### src/rtl/spdif_pkg.sv
// Shared types and constants for the S/PDIF stereo packing stage.
// Holds the pairing FSM states, the channel-status field and the bit-index helper.
package spdif_pkg;

    typedef enum logic [1:0] {
        UNLOCKED = 2'd0,
        WAIT_L   = 2'd1,
        HAVE_L   = 2'd2
    } pair_state_t;

    localparam int CS_BITS   = 192;
    localparam int CS_FS_LSB = 24;
    localparam int CS_FS_MSB = 27;
    localparam int FS_W      = CS_FS_MSB - CS_FS_LSB + 1;

    // Status bit n is carried at cdata_i[191-n].
    function automatic int cs_idx(input int n);
        return CS_BITS - 1 - n;
    endfunction

endpackage

### src/rtl/spdif_pair_fifo.sv
// Generic show-ahead synchronous FIFO with registered pointers.
// Ports: clk, rst, push/wdata, pop, full, empty, rdata (head, 0 while empty).
module spdif_pair_fifo #(
    parameter int DEPTH_LOG2 = 2,
    parameter int WIDTH      = 48
) (
    input  logic             clk,
    input  logic             rst,
    input  logic             push,
    input  logic [WIDTH-1:0] wdata,
    input  logic             pop,
    output logic             full,
    output logic             empty,
    output logic [WIDTH-1:0] rdata
);

    localparam int DEPTH = 2 ** DEPTH_LOG2;

    logic [WIDTH-1:0]    mem [DEPTH];
    logic [DEPTH_LOG2:0] wr_ptr;
    logic [DEPTH_LOG2:0] rd_ptr;
    logic                do_pop;
    logic                do_push;

    assign empty = (wr_ptr == rd_ptr);
    // Same index, different lap bit: writer is one full lap ahead.
    assign full  = (wr_ptr[DEPTH_LOG2] != rd_ptr[DEPTH_LOG2]) &&
                   (wr_ptr[DEPTH_LOG2-1:0] == rd_ptr[DEPTH_LOG2-1:0]);

    assign do_pop  = pop && !empty;
    // A pop frees the slot the push lands in when full.
    assign do_push = push && (!full || do_pop);

    assign rdata = empty ? '0 : mem[rd_ptr[DEPTH_LOG2-1:0]];

    always_ff @(posedge clk) begin
        if (rst) begin
            wr_ptr <= '0;
            rd_ptr <= '0;
        end else begin
            if (do_push) begin
                mem[wr_ptr[DEPTH_LOG2-1:0]] <= wdata;
                wr_ptr <= wr_ptr + 1'b1;
            end
            if (do_pop) begin
                rd_ptr <= rd_ptr + 1'b1;
            end
        end
    end

endmodule

### src/rtl/spdif_stereo_pack.sv
// Pairs left/right S/PDIF subframes into stereo samples behind a FIFO.
// Ports: clk, rst, data_i/ack_i/lrck_i/locked_i/cdata_i from receiver;
// left_o/right_o/valid_o/ready_i to mixer; locked_o, fs_code_o, counters.
module spdif_stereo_pack
    import spdif_pkg::*;
#(
    parameter int FIFO_DEPTH_LOG2 = 2,
    parameter int CNT_W           = 8
) (
    input  logic                 clk,
    input  logic                 rst,
    input  logic [23:0]          data_i,
    input  logic                 ack_i,
    input  logic                 lrck_i,
    input  logic                 locked_i,
    input  logic [CS_BITS-1:0]   cdata_i,
    output logic [23:0]          left_o,
    output logic [23:0]          right_o,
    output logic                 valid_o,
    input  logic                 ready_i,
    output logic                 locked_o,
    output logic [FS_W-1:0]      fs_code_o,
    output logic [CNT_W-1:0]     overflow_cnt_o,
    output logic [CNT_W-1:0]     slip_cnt_o
);

    localparam int FS_HI = CS_BITS - 1 - CS_FS_LSB;
    localparam int FS_LO = CS_BITS - 1 - CS_FS_MSB;

    pair_state_t state;
    pair_state_t next_state;
    logic [23:0] pend_left;
    logic        push_req;
    logic        load_left;
    logic        slip_inc;
    logic        ovf_inc;
    logic        pop;
    logic        full;
    logic        empty;
    logic [47:0] head;
    logic        unused_cs;

    assign unused_cs = ^{cdata_i[CS_BITS-1:FS_HI+1], cdata_i[FS_LO-1:0]};

    spdif_pair_fifo #(
        .DEPTH_LOG2 (FIFO_DEPTH_LOG2),
        .WIDTH      (48)
    ) u_fifo (
        .clk   (clk),
        .rst   (rst),
        .push  (push_req),
        .wdata ({pend_left, data_i}),
        .pop   (pop),
        .full  (full),
        .empty (empty),
        .rdata (head)
    );

    assign valid_o = !empty;
    assign pop     = valid_o && ready_i;
    assign left_o  = head[47:24];
    assign right_o = head[23:0];
    assign ovf_inc = push_req && full && !pop;

    always_comb begin
        next_state = state;
        push_req   = 1'b0;
        load_left  = 1'b0;
        slip_inc   = 1'b0;
        // Losing lock overrides any strobe in the same cycle.
        if (!locked_i) begin
            next_state = UNLOCKED;
        end else begin
            unique case (state)
                UNLOCKED: next_state = WAIT_L;
                WAIT_L: begin
                    if (ack_i && !lrck_i) begin
                        load_left  = 1'b1;
                        next_state = HAVE_L;
                    end else if (ack_i) begin
                        slip_inc = 1'b1;
                    end
                end
                HAVE_L: begin
                    if (ack_i && lrck_i) begin
                        push_req   = 1'b1;
                        next_state = WAIT_L;
                    end else if (ack_i) begin
                        load_left = 1'b1;
                        slip_inc  = 1'b1;
                    end
                end
                default: next_state = UNLOCKED;
            endcase
        end
    end

    always_ff @(posedge clk) begin
        if (rst) begin
            state          <= UNLOCKED;
            pend_left      <= '0;
            locked_o       <= 1'b0;
            fs_code_o      <= '0;
            overflow_cnt_o <= '0;
            slip_cnt_o     <= '0;
        end else begin
            state    <= next_state;
            locked_o <= locked_i;
            if (load_left) begin
                pend_left <= data_i;
            end
            if (locked_i) begin
                for (int k = 0; k < FS_W; k++) begin
                    fs_code_o[k] <= cdata_i[cs_idx(CS_FS_LSB + k)];
                end
            end
            if (slip_inc && slip_cnt_o != '1) begin
                slip_cnt_o <= slip_cnt_o + 1'b1;
            end
            if (ovf_inc && overflow_cnt_o != '1) begin
                overflow_cnt_o <= overflow_cnt_o + 1'b1;
            end
        end
    end

endmodule

### config.mk
export PLATFORM = asap7
export DESIGN_NAME = spdif_stereo_pack
export DESIGN_NICKNAME = d
export VERILOG_FILES = /design/src/rtl/spdif_pkg.sv /design/src/rtl/spdif_pair_fifo.sv /design/src/rtl/spdif_stereo_pack.sv
export SDC_FILE = /design/constraint.sdc
export NUM_CORES = 1
export LEC_CHECK = 0
export BUFFER_PORTS_ARGS = -buffer_cell BUFx3_ASAP7_75t_R
export CAP_MARGIN = 20
export CELL_PAD_IN_SITES_DETAIL_PLACEMENT = 0
export CELL_PAD_IN_SITES_GLOBAL_PLACEMENT = 1
export CORE_MARGIN = 1
export CORE_UTILIZATION = 46
export CORNER = TC
export CTS_CLUSTER_DIAMETER = 10
export DETAILED_ROUTE_END_ITERATION = 10
export GPL_TIMING_DRIVEN = 0
export PLACE_DENSITY_LB_ADDON = 0.2
export SYNTH_ARGS = -nofsm -noshare
export SYNTH_HDL_FRONTEND = slang
export SYNTH_SLANG_ARGS = --single-unit
### constraint.sdc
# times in ps, capacitances in fF
create_clock -name clk -period 425 [get_ports clk]
set_clock_uncertainty 10 [all_clocks]
set_input_delay 42.5 -clock clk [delete_from_list [all_inputs] [get_ports clk]]
set_output_delay 42.5 -clock clk [all_outputs]
set_load 3 [all_outputs]
* Yosys cells after proc, flatten, opt, wreduce, memory -nomap -nowiden *
Memories as Yosys holds them, arrays and structs flattened. A register that Yosys moved wholly into a read port is not among the register bits.
Index checks and enable logic that the tools add are counted.

word-level totals
  register bits = 53
  bits in latches = 0
  RAM bits = 192
  ROM bits = 0
  bits of input ports = 222
  output and inout port bits = 70
  word-level logic and storage cells = 61
  memories kept = 1

memory list
  memory      depth  width  rd ports  clocked after Yosys merged registers in  write ports  line                   text
  u_fifo.mem  4      48     1         1                                        1            spdif_pair_fifo.sv:19  logic [WIDTH-1:0] mem [DEPTH];

cells by class
  add/sub/neg operators = 4
  multiply operators = 0
  divide/modulo/power cells = 0
  magnitude comparators = 0
  eq/ne operators = 9
  shift operators = 0
  muxes and demuxes = 20
  bitwise logic cells = 1
  reduce and logical (&&, ||, !) cells = 18

operators with widths
  cell                   count
  $mux W48               1
  $add A8 B1 Y8 const B  2
  $ne A8 B8 Y1 const B   2
  $mux W1                12
  $logic_and A1 B1 Y1    10
  $mux W2                4
  $add A3 B1 Y3 const B  2
  $pmux W2 S3            1
  $logic_not A1 Y1       4
  $ne A2 B2 Y1 const B   2
  $pmux W1 S2            2
  $eq A3 B3 Y1           1
  $eq A2 B1 Y1 const B   1
  $eq A2 B2 Y1           1
  $eq A2 B2 Y1 const B   1
  $logic_not A2 Y1       1
  $reduce_and A2 Y1      1
  $reduce_or A2 Y1       1
  $logic_or A1 B1 Y1     1
  $ne A1 B1 Y1           1
  $not A1 Y1             1

* Depth between registers and ports, before layout *
Gate-level depths: netlist (run 1).

  depth in word-level cells = 9
  gate-level depth with buffers = 8

* Hierarchy *
A second synthesis (run 1) with hierarchy kept.

second synthesis, totals
  cells, all modules = 1,405
  area, all modules = 171.271 µm²

by module, submodules not included
  module             instances  cells each  area an instance (µm²)  sequential area each (µm²)
  spdif_pair_fifo    1          1,162       140.668                 58.320
  spdif_stereo_pack  1          243         30.603                  13.705

* Worst setup path before layout (run 1) *
No wires, ideal clock.

  kind = reg2out
  start = register u_fifo.rd_ptr[0]
  end = output left_o[14]
  arrival time = 246.6 ps
  required time = 372.5 ps
  slack = 125.9 ps
  stages on the path, launching flop included = 6
  path through = DFFHQNx1 XOR2x2 OR3x1 BUFx2 BUFx2 OA21x2

between the ends
  word-level cells in the longest chain between the ends = 2

ends and longest elaborated chain
  item                    line                     text
  from (decl)             spdif_pair_fifo.sv:21    logic [DEPTH_LOG2:0] rd_ptr;
  from (signal assigned)  spdif_pair_fifo.sv:46    rd_ptr <= rd_ptr + 1'b1;
  $eq A3 B3 Y1            spdif_pair_fifo.sv:25    assign empty = (wr_ptr == rd_ptr);
  $mux W48                spdif_pair_fifo.sv:34    assign rdata = empty ? '0 : mem[rd_ptr[DEPTH_LOG2-1:0]];
  to (decl)               spdif_stereo_pack.sv:17  output logic [23:0] left_o,

Every way passes these cells.

==> results.yml, run 1 <==
run_status:
  status: "finished, final reports clean"
pwr:
  cellPowerDensity_mw_per_mm2: 7030
  irDropWorstVdd_uv: 2470
  finalPower_w: 0.00138
  p_leak_nw: 227
sta:
  slew_violations: 0
  relSlewSlack_pct: 75.6
  rsz0062_at_grt: "false"
  tns_ps: 0
  setup_viol: 0
  finalHoldWorstSlack_ps: 8.18
  worstMarginPinSlew_ps: 78.0
  hold_violations: 0
  max_freq_ghz: 2.45
  period_share_pct: 95.9
  finalCriticalPeriod_ps: 408
synthesis:
  synth-seq-cells: 247
  synthDistinctLibCells: 30
  yosys_warnings: 1
  syn_area_per_cell_sq_um: 0.132
  async_reset_ff_share_pct: 0
  synth_ff_type: "DFFHQNx1"
  yosysTopAreaCellShare_pct: 43.4
  syn_nets: 1480
  synthCells: 1258
  synth_area_sq_um: 166
  yosys-top-cells-area: "DFFHQNx1 (43%), NAND2x1 (13%), OA21x2 (12%), OA211x2 (8.7%), AOI21x1 (3.6%)"
  seq_area_frac_synth_pct: 43.4
  synth_top_cell_by_area: "DFFHQNx1"
grt:
  grt_pass1_wl_um: 5790
  grt_max_degree: 16
  grt.overflow.total: 0
  grtUsageTotal_pct: 10.4
  first_global_vias: 10785
run:
  max_cap_viol_count: 0
final_layout:
  layout.nets: 1741
  stdcell_area_sq_um: 197
  areaGrowthSynthToFinish_pct: 18.5
  drive_above_1_share_pct: 51.3
  antenna_cells: 0
routing:
  vias: 11752
  drt_iter0_drc: 160
  wl_per_cell_um: 2.27
  drt-pass1-iter-count: 4
  vias_per_cell: 6.98
  drt_wl_total_um: 3810
  drc: 0
  drtAntennaViolNets: 0
placement:
  dpl.hpwl_um: 2670
  placed_area_sq_um: 179
  portBuffers: 103
  place_congestion: 0.548
min_path:
  hold_class: "input pin to flop"
setup_path:
  cp_common_cell: "BUFx2"
  cp_slowest_cell: "DFFHQNx1"
  crit_path_cell_trace: "BUFx2 > BUFx2 > NAND2x1 > OA211x2 > OA21x2 > BUFx3"
  crit_fanout: 10
  path_class: "flop to output port"
  max_stage_delay_ps: 61
  start_kind: "flop"
  cp.required_ps: 373
  crit_path_end_kind: "output port"
  cp.arrival_ps: 355
clocking:
  clk_latency_ps: 103
  cts_tree: "done"
  cts.path.max_buffers: 3
  root_buffer: "BUFx4"
  cts.clk_slew.worst_paths_ps: 16
  cts_made_buffers: 31
  htree_levels: 1
  cts.sinks: 247
floorplan:
  ioPinCount: 292
  rows: 70
  initial_core_util_pct: 46.3
  die_h_um: 21.0
  die_x_um: 21.0
  core_area_sq_um: 358
  die_area_sq_um: 441
report_power, final:
part	switching, W	internal (W)
registers	0.0000108	0.000705
logic	0.0000308	0.0000463
clock network	0.000253	0.000337
repair_timing:
item,4_1_cts,5_1_grt
cloned,0,0
setup buffers,1,2
pin swaps,0,1
setup endpoints to repair,10,27
gates resized for setup,6,7
hold endpoints to repair,139,1
hold buffers,121,1
logic make-up after synthesis:
family | Yosys count | synth area share [%]
AND/OR/NAND/NOR | 391 | 21.3
buffers and inverters | 220 | 8.68
flip-flops | 247 | 43.4
XOR/XNOR | 12 | 1.18
AO/OA/AOI/OAI | 388 | 25.4
worst max-delay path, delay by kind of cell, from the launching register on:
family / cells / cell delay, ps
AOI/OAI and AO/OA: 2 / 62
DFF: 1 / 61
and+or+nand+nor: 1 / 14
buffers and inverters: 3 / 109
cells in the final DEF, fill, tap and decap left out:
master	netlist	final
NAND2x1	250	250
DFFHQNx1	247	246
OA21x2	194	194
BUFx2	55	181
INVx1	129	129
BUFx3	15	126
OA211x2	124	124
AND2x2	55	55
AOI21x1	51	51
BUFx8	0	28
OR2x2	25	25
BUFx6f	14	16
BUFx4f	3	12
AND3x1	12	12
AO21x1	12	12
NOR2x1	11	11
OR4x1	9	9
OR3x1	10	9
XNOR2x2	7	7
AND4x1	6	6
OAI21x1	6	6
OR5x1	5	5
BUFx12f	4	4
BUFx10	0	4
XOR2x2	3	3
AND5x2	3	3
BUFx4	0	3
XNOR2x1	2	2
NOR3x1	2	2
OR3x2	0	1
OR4x2	1	1
AND5x1	1	1
AND4x2	1	1
AOI211x1	1	1
INVx3	0	1
CKINVDCx5p33	0	1
DFFHQNx2	0	1
area by class of cell:
cell class	count	area (sq um)
clock inverter	2	0.394
multi-input combinational	791	79.5
timing repair buffer	228	18.2
sequential	247	72.0
tap	140	4.08
inverter	129	5.64
fill	1950	162
clock buffer	55	7.83
buffer	91	8.97
path summary, 6_finish.rpt:
kind	slack (ps)	cells past startpoint	from	endpoint
max	17	6	flop	right_o[22]
min	8	5	data_i[8]	u_fifo.mem[3][8]
max reg2reg	78	8	state[0]	u_fifo.mem[1][22]
min reg2reg	45	1	u_fifo.mem[1][26]	u_fifo.mem[1][26]
layer usage:
| layer | GRT usage (%) | routed length, um | vias up |
|---|---|---|---|
| M1 | - | - | 4693 |
| M2 | 27.0 | 1700 | 6458 |
| M3 | 19.8 | 1700 | 509 |
| M4 | 2.20 | 313 | 92 |
| M5 | 1.81 | 91 | 0 |
| M6 | 0 | 0 | 0 |
| M7 | 0 | 0 | - |
state kept, by name, indices dropped and copies added, names as in the netlist, named ones only:
name and flops:
state 2, overflow_cnt_o 8, u_fifo.wr_ptr 3, fs_code_o 4, u_fifo.rd_ptr 3, u_fifo.mem 192
pend_left 24, slip_cnt_o 8, locked_o 1
metrics by stage:
step,setup slack (ps),std cells,utilization [%]
floorplan,126,1258,-
global placement,73.9,1501,50.0
detailed placement,73.2,1501,50.0
CTS,2.76,1680,54.8
global route,1.03,1683,54.9
finish,17.3,1683,54.9
synthesized netlist by cell type, types with 10 or more instances:
library cell / number
DFFHQNx1: 247
BUFx3: 15
AO21x1: 12
INVx1: 129
AOI21x1: 51
NOR2x1: 11
OR2x2: 25
OA21x2: 194
NAND2x1: 250
OR3x1: 10
BUFx2: 55
BUFx6f: 14
AND2x2: 55
AND3x1: 12
OA211x2: 124
(Power assumes the default switching activity.)
==> run 2, diff against run 1 <==
--- a/config.mk
+++ b/config.mk
@@ -10,7 +10,7 @@
 export CELL_PAD_IN_SITES_DETAIL_PLACEMENT = 0
 export CELL_PAD_IN_SITES_GLOBAL_PLACEMENT = 1
 export CORE_MARGIN = 1
-export CORE_UTILIZATION = 46
+export CORE_UTILIZATION = 43
 export CORNER = TC
 export CTS_CLUSTER_DIAMETER = 10
 export DETAILED_ROUTE_END_ITERATION = 10
==> constraint.sdc (replaced) <==
# times in ps, capacitances in fF
create_clock -name clk -period 435 [get_ports clk]
set_clock_uncertainty 10 [all_clocks]
set_input_delay 43.5 -clock clk [delete_from_list [all_inputs] [get_ports clk]]
set_output_delay 43.5 -clock clk [all_outputs]
set_load 3 [all_outputs]
==> run 2 against run 1 <==
  * Routed wire length is 4.6% higher
  * Critical path depth stayed put
  * Non-clock buffer count is 1 higher
  * Register-to-register slack better by 6 ps
  * Worst setup slack better by 0.093 ps
  * Via count is 0.98% higher
  * Core utilization is 3.5 points lower
  * Combinational power is 2% lower
  * Critical path type unchanged
  * Flip-flop and latch count stayed put
  * Count of clock-buffer cells in the layout is 1 higher
==> results.yml, run 2 (synthesis results as in run 1) <==
final_layout:
  largest_register_ffs: 192
  layout.nets: 1742
  antenna_cells: 0
  utilization_pct: 51.4
  drive_above_1_share_pct: 51.3
  areaGrowthSynthToFinish_pct: 18.1
  fillCellCount: 2041
  final_cell_mix: "NAND2x1 (250), DFFHQNx1 (246), OA21x2 (194), BUFx2 (191), INVx1 (129)"
  stdcell_area_sq_um: 196
  final_common_cell: "NAND2x1"
  final_cells: 1688
grt:
  grt_max_degree: 16
  grtUsageTotal_pct: 10.3
  grt_pass1_wl_um: 6020
  grt.overflow.total: 0
  first_global_vias: 11080
sta:
  finalCriticalPeriod_ps: 418
  setup_viol: 0
  hold_violations: 0
  max_freq_ghz: 2.39
  worstMarginPinSlew_ps: 81.1
  slew_violations: 0
  relSlewSlack_pct: 74.7
  worst_slack_ps: 17.4
  period_share_pct: 96.0
  tns_ps: 0
  rsz0062_at_grt: "false"
setup_path:
  max_stage_delay_ps: 61
  crit_fanout: 10
  crit_path_end_kind: "output port"
  cp.required_ps: 382
  crit_path_cell_trace: "BUFx2 > BUFx2 > NAND2x1 > OA211x2 > OA21x2 > BUFx3"
  r2r_start: "state[0]"
  start_kind: "flop"
  path_class: "flop to output port"
  cp_slowest_cell: "DFFHQNx1"
  cp_common_cell: "BUFx2"
  cp.arrival_ps: 364
routing:
  wl_per_cell_um: 2.36
  drt-pass1-iter-count: 4
  vias: 11867
  drt_iter0_drc: 171
  drtAntennaViolNets: 0
  drt_wl_total_um: 3990
  vias_per_cell: 7.03
  drc: 0
clocking:
  cts_tree: "done"
  cts_made_buffers: 31
  clk_latency_ps: 104
  cts.path.max_buffers: 3
  root_buffer: "BUFx4"
  cts.sinks: 247
  htree_levels: 1
  cts.clk_slew.worst_paths_ps: 16
placement:
  dp_cells: 1505
  portBuffers: 103
  place_congestion: 0.548
  placed_area_sq_um: 179
  dpl.hpwl_um: 2760
  post-place-ws_ps: 80.4
pwr:
  cellPowerDensity_mw_per_mm2: 6750
  irDropWorstVdd_uv: 2390
  p_seq_share_pct: 52.9
  p_int_w: 0.00104
  p_leak_nw: 226
  sw_frac_of_total_pct: 21.5
  p_comb_share_pct: 5.7
  switchingPower_w: 0.000284
  clockPowerShare_pct: 41.4
floorplan:
  die_x_um: 21.6
  core_area_sq_um: 381
  die_area_sq_um: 468
  die_h_um: 21.6
  initial_core_util_pct: 43.5
  rows: 72
  ioPinCount: 292
min_path:
  hold_class: "input pin to flop"
  min_from: "locked_i"
run:
  max_cap_viol_count: 0
run_status:
  status: "finished, final reports clean"
## run 2: cell type report
class | count | area [sq um] | area share, %
clock buffer | 56 | 7.42 | 3.79
clock inverter | 1 | 0.0729 | 0.0372
tap | 144 | 4.20 | 2.14
sequential | 247 | 72.0 | 36.7
buffer | 91 | 8.85 | 4.51
inverter | 129 | 5.64 | 2.88
multi-input combinational | 791 | 79.5 | 40.6
timing repair buffer | 229 | 18.3 | 9.33
## run 2: per-stage QoR
| stage | power, W | hold slack (ps) |
|---|---|---|
| 5_1_grt | 0.00135 | 2.14 |
| 3_5_place_dp | 0.000780 | 44.9 |
| 6_report | 0.00132 | 8.94 |
| 3_3_place_gp | 0.000780 | 44.4 |
| 2_1_floorplan | 0.000759 | 42.5 |
| 4_1_cts | 0.00133 | 4.14 |
## run 2: worst max-delay path, delay by kind of cell (launching register included)
kind,cells,cell delay [ps]
compound gates,2,63
buf+inv,3,113
simple gates,1,14
flops,1,61
## run 2: routing by layer
layer / wire length [um] / global-route usage, % / up-vias
M7: 0 / 0 / -
M6: 2 / 0 / 0
M4: 306 / 2.19 / 102
M5: 103 / 1.73 / 3
M1: - / - / 4696
M2: 1750 / 26.1 / 6492
M3: 1830 / 20.1 / 574
## run 2: timing repair
item	in CTS	in global routing
endpoints found under the hold margin	139	0
endpoints found under the setup margin	10	9
pin swaps	0	1
setup buffers	0	6
gates resized for setup	5	1
hold buffers	120	0
## run 2: final timing paths
kind	slack, ps	cells past startpoint	to
hold / removal	9	5	locked_o
hold reg to reg	45	1	u_fifo.mem[1][32]
setup reg to reg	84	8	u_fifo.mem[1][4]
setup / recovery	17	6	left_o[1]
## run 2: power by group through the flow
stage	combinational (W)	sequential, W	clock (W)
after floorplan	0.0000400	0.000719	0
after global placement	0.0000592	0.000721	0
after global routing	0.0000795	0.000699	0.000574
after detailed placement	0.0000593	0.000721	0
final	0.0000756	0.000700	0.000547
after CTS	0.0000756	0.000700	0.000551
==> run 3, diff against run 2 <==
--- a/config.mk
+++ b/config.mk
@@ -7,10 +7,10 @@
 export LEC_CHECK = 0
 export BUFFER_PORTS_ARGS = -buffer_cell BUFx3_ASAP7_75t_R
 export CAP_MARGIN = 20
-export CELL_PAD_IN_SITES_DETAIL_PLACEMENT = 0
-export CELL_PAD_IN_SITES_GLOBAL_PLACEMENT = 1
+export CELL_PAD_IN_SITES_DETAIL_PLACEMENT = 1
+export CELL_PAD_IN_SITES_GLOBAL_PLACEMENT = 2
 export CORE_MARGIN = 1
-export CORE_UTILIZATION = 43
+export CORE_UTILIZATION = 35
 export CORNER = TC
 export CTS_CLUSTER_DIAMETER = 10
 export DETAILED_ROUTE_END_ITERATION = 10
==> run 3 against run 2 <==
  * Critical path depth stayed put
  * Register-to-register slack better by 16 ps
  * Fmax is 2.5% higher
  * Combinational power is 4.0% lower
  * Sequential power hardly changed
  * Flip-flop and latch count stayed put
  * Non-clock buffer count is 47 lower
  * Sequential share of layout area is 0.77 points higher
  * First-iteration DRC count is 18% higher
  * Total power hardly changed
  * Core utilization is 10 points lower
==> results.yml, run 3 (synthesis results as in run 1) <==
placement:
  placed_area_sq_um: 180
  portBuffers: 103
  place_congestion: 0.556
  post-place-ws_ps: 75.0
  dpl.hpwl_um: 3010
sta:
  hold_violations: 0
  rsz0062_at_grt: "false"
  period_share_pct: 93.7
  worstMarginPinSlew_ps: 81.6
  tns_ps: 0
  max_freq_ghz: 2.45
  slew_violations: 0
  worst_slack_ps: 27.6
  setup_viol: 0
  relSlewSlack_pct: 74.5
  finalCriticalPeriod_ps: 407
final_layout:
  stdcell_area_sq_um: 192
  areaGrowthSynthToFinish_pct: 15.7
  drive_above_1_share_pct: 48.8
  utilization_pct: 41.0
  fillCellCount: 2858
  largest_register_ffs: 192
  layout.nets: 1681
  final_common_cell: "NAND2x1"
  regArea_sq_um: 72.0
  final_cell_mix: "NAND2x1 (250), DFFHQNx1 (246), OA21x2 (194), BUFx2 (134), INVx1 (129)"
  antenna_cells: 0
  multi_input_area_sq_um: 79.5
grt:
  m2_usage_pct: 23.0
  first_global_vias: 10864
  grt.busiest_layer: "M2"
  m3_usage_pct: 18.4
  grt_max_degree: 21
  gr-usage-m4_pct: 2.10
  grtUsageTotal_pct: 9.20
  grt.overflow.total: 0
  grt_pass1_wl_um: 6440
routing:
  wl_per_cell_um: 2.67
  drt-pass1-iter-count: 4
  drt_iter0_drc: 202
  vias: 11644
  drtAntennaViolNets: 0
  drt_wl_total_um: 4350
  vias_per_cell: 7.15
  drc: 0
floorplan:
  rows: 80
  ioPinCount: 292
  die_h_um: 23.8
  die_x_um: 23.8
  core_area_sq_um: 469
  initial_core_util_pct: 35.4
  die_area_sq_um: 565
clocking:
  cts.sinks: 247
  clk_latency_ps: 87
  cts.path.max_buffers: 3
  cts_made_buffers: 17
  root_buffer: "BUFx8"
  cts_tree: "done"
  cts.clk_slew.worst_paths_ps: 21
  htree_levels: 1
run:
  max_cap_viol_count: 0
setup_path:
  crit_path_end_kind: "output port"
  start_kind: "flop"
  rrSetupSlack_ps: 100
  cp.arrival_ps: 354
  crit_fanout: 10
  path_class: "flop to output port"
  cp.required_ps: 382
pwr:
  cellPowerDensity_mw_per_mm2: 6890
  irDropWorstVdd_uv: 3480
  p_leak_nw: 221
run_status:
  status: "finished, final reports clean"
min_path:
  hold_class: "input pin to flop"
==> run 3: cell count changes in the layout (fill, tap and decap cells not counted) <==
cell	previous run	this run
BUFx2	191	134
BUFx8	28	3
BUFx16f	0	14
BUFx3	125	122
BUFx4	3	0
BUFx4f	9	6
BUFx24	0	1
BUFx6f	15	14
INVx3	1	2
INVx6	0	1
==> run 3: worst paths after layout <==
check / startpoint / endpoint / depth (start not counted)
min: data_i[6] / u_fifo.mem[2][6] / 4
max reg2reg: state[0] / u_fifo.mem[2][4] / 6
min reg2reg: u_fifo.mem[1][44] / u_fifo.mem[1][44] / 1
max: flop / right_o[20] / 6
==> run 3: critical path, cell delays in order (launching register included) <==
cell and delay (ps):
DFFHQNx1 64, BUFx2 41, BUFx2 54, NAND2x1 18, OA211x2 39, OA21x2 25, BUFx3 21
==> run 3: metrics by stage <==
step | hold WS, ps | total power, W | instances
after CTS | 0.00404 | 0.00133 | 1624
after global placement | 44.4 | 0.000781 | 1521
after detailed placement | 45.0 | 0.000781 | 1521
after global routing | 0.104 | 0.00136 | 1629
final | 2.89 | 0.00132 | 1629
after floorplan | 42.5 | 0.000759 | 1258
==> run 3: what timing repair did <==
item | in CTS | in global routing
setup buffers | 0 | 3
endpoints found under the hold margin | 134 | 3
resized for setup | 3 | 0
pin swaps | 0 | 0
hold buffers | 74 | 3
setup endpoints to repair | 10 | 9
==> run 3: area by class of cell <==
type | count | area share [%]
clock buffer | 26 | 3.28
inverter | 129 | 2.94
multi-input combinational | 791 | 41.4
clock inverter | 3 | 0.137
timing repair buffer | 183 | 7.75
sequential | 247 | 37.5
tap | 160 | 2.43
buffer | 90 | 4.53
==> run 3: layer usage <==
layer	part of all wire, %	routed length (um)
M2	45	1960
M3	47	2030
M4	6.1	267
M5	2.2	96
M6	0	0
M7	0	0
==> run 3: power by group <==
part | internal, W | total (W) | leakage, nW | switching, W
logic | 0.0000418 | 0.0000726 | 157 | 0.0000306
clock network | 0.000302 | 0.000552 | 9.89 | 0.000250
registers | 0.000689 | 0.000699 | 53.5 | 0.0000107
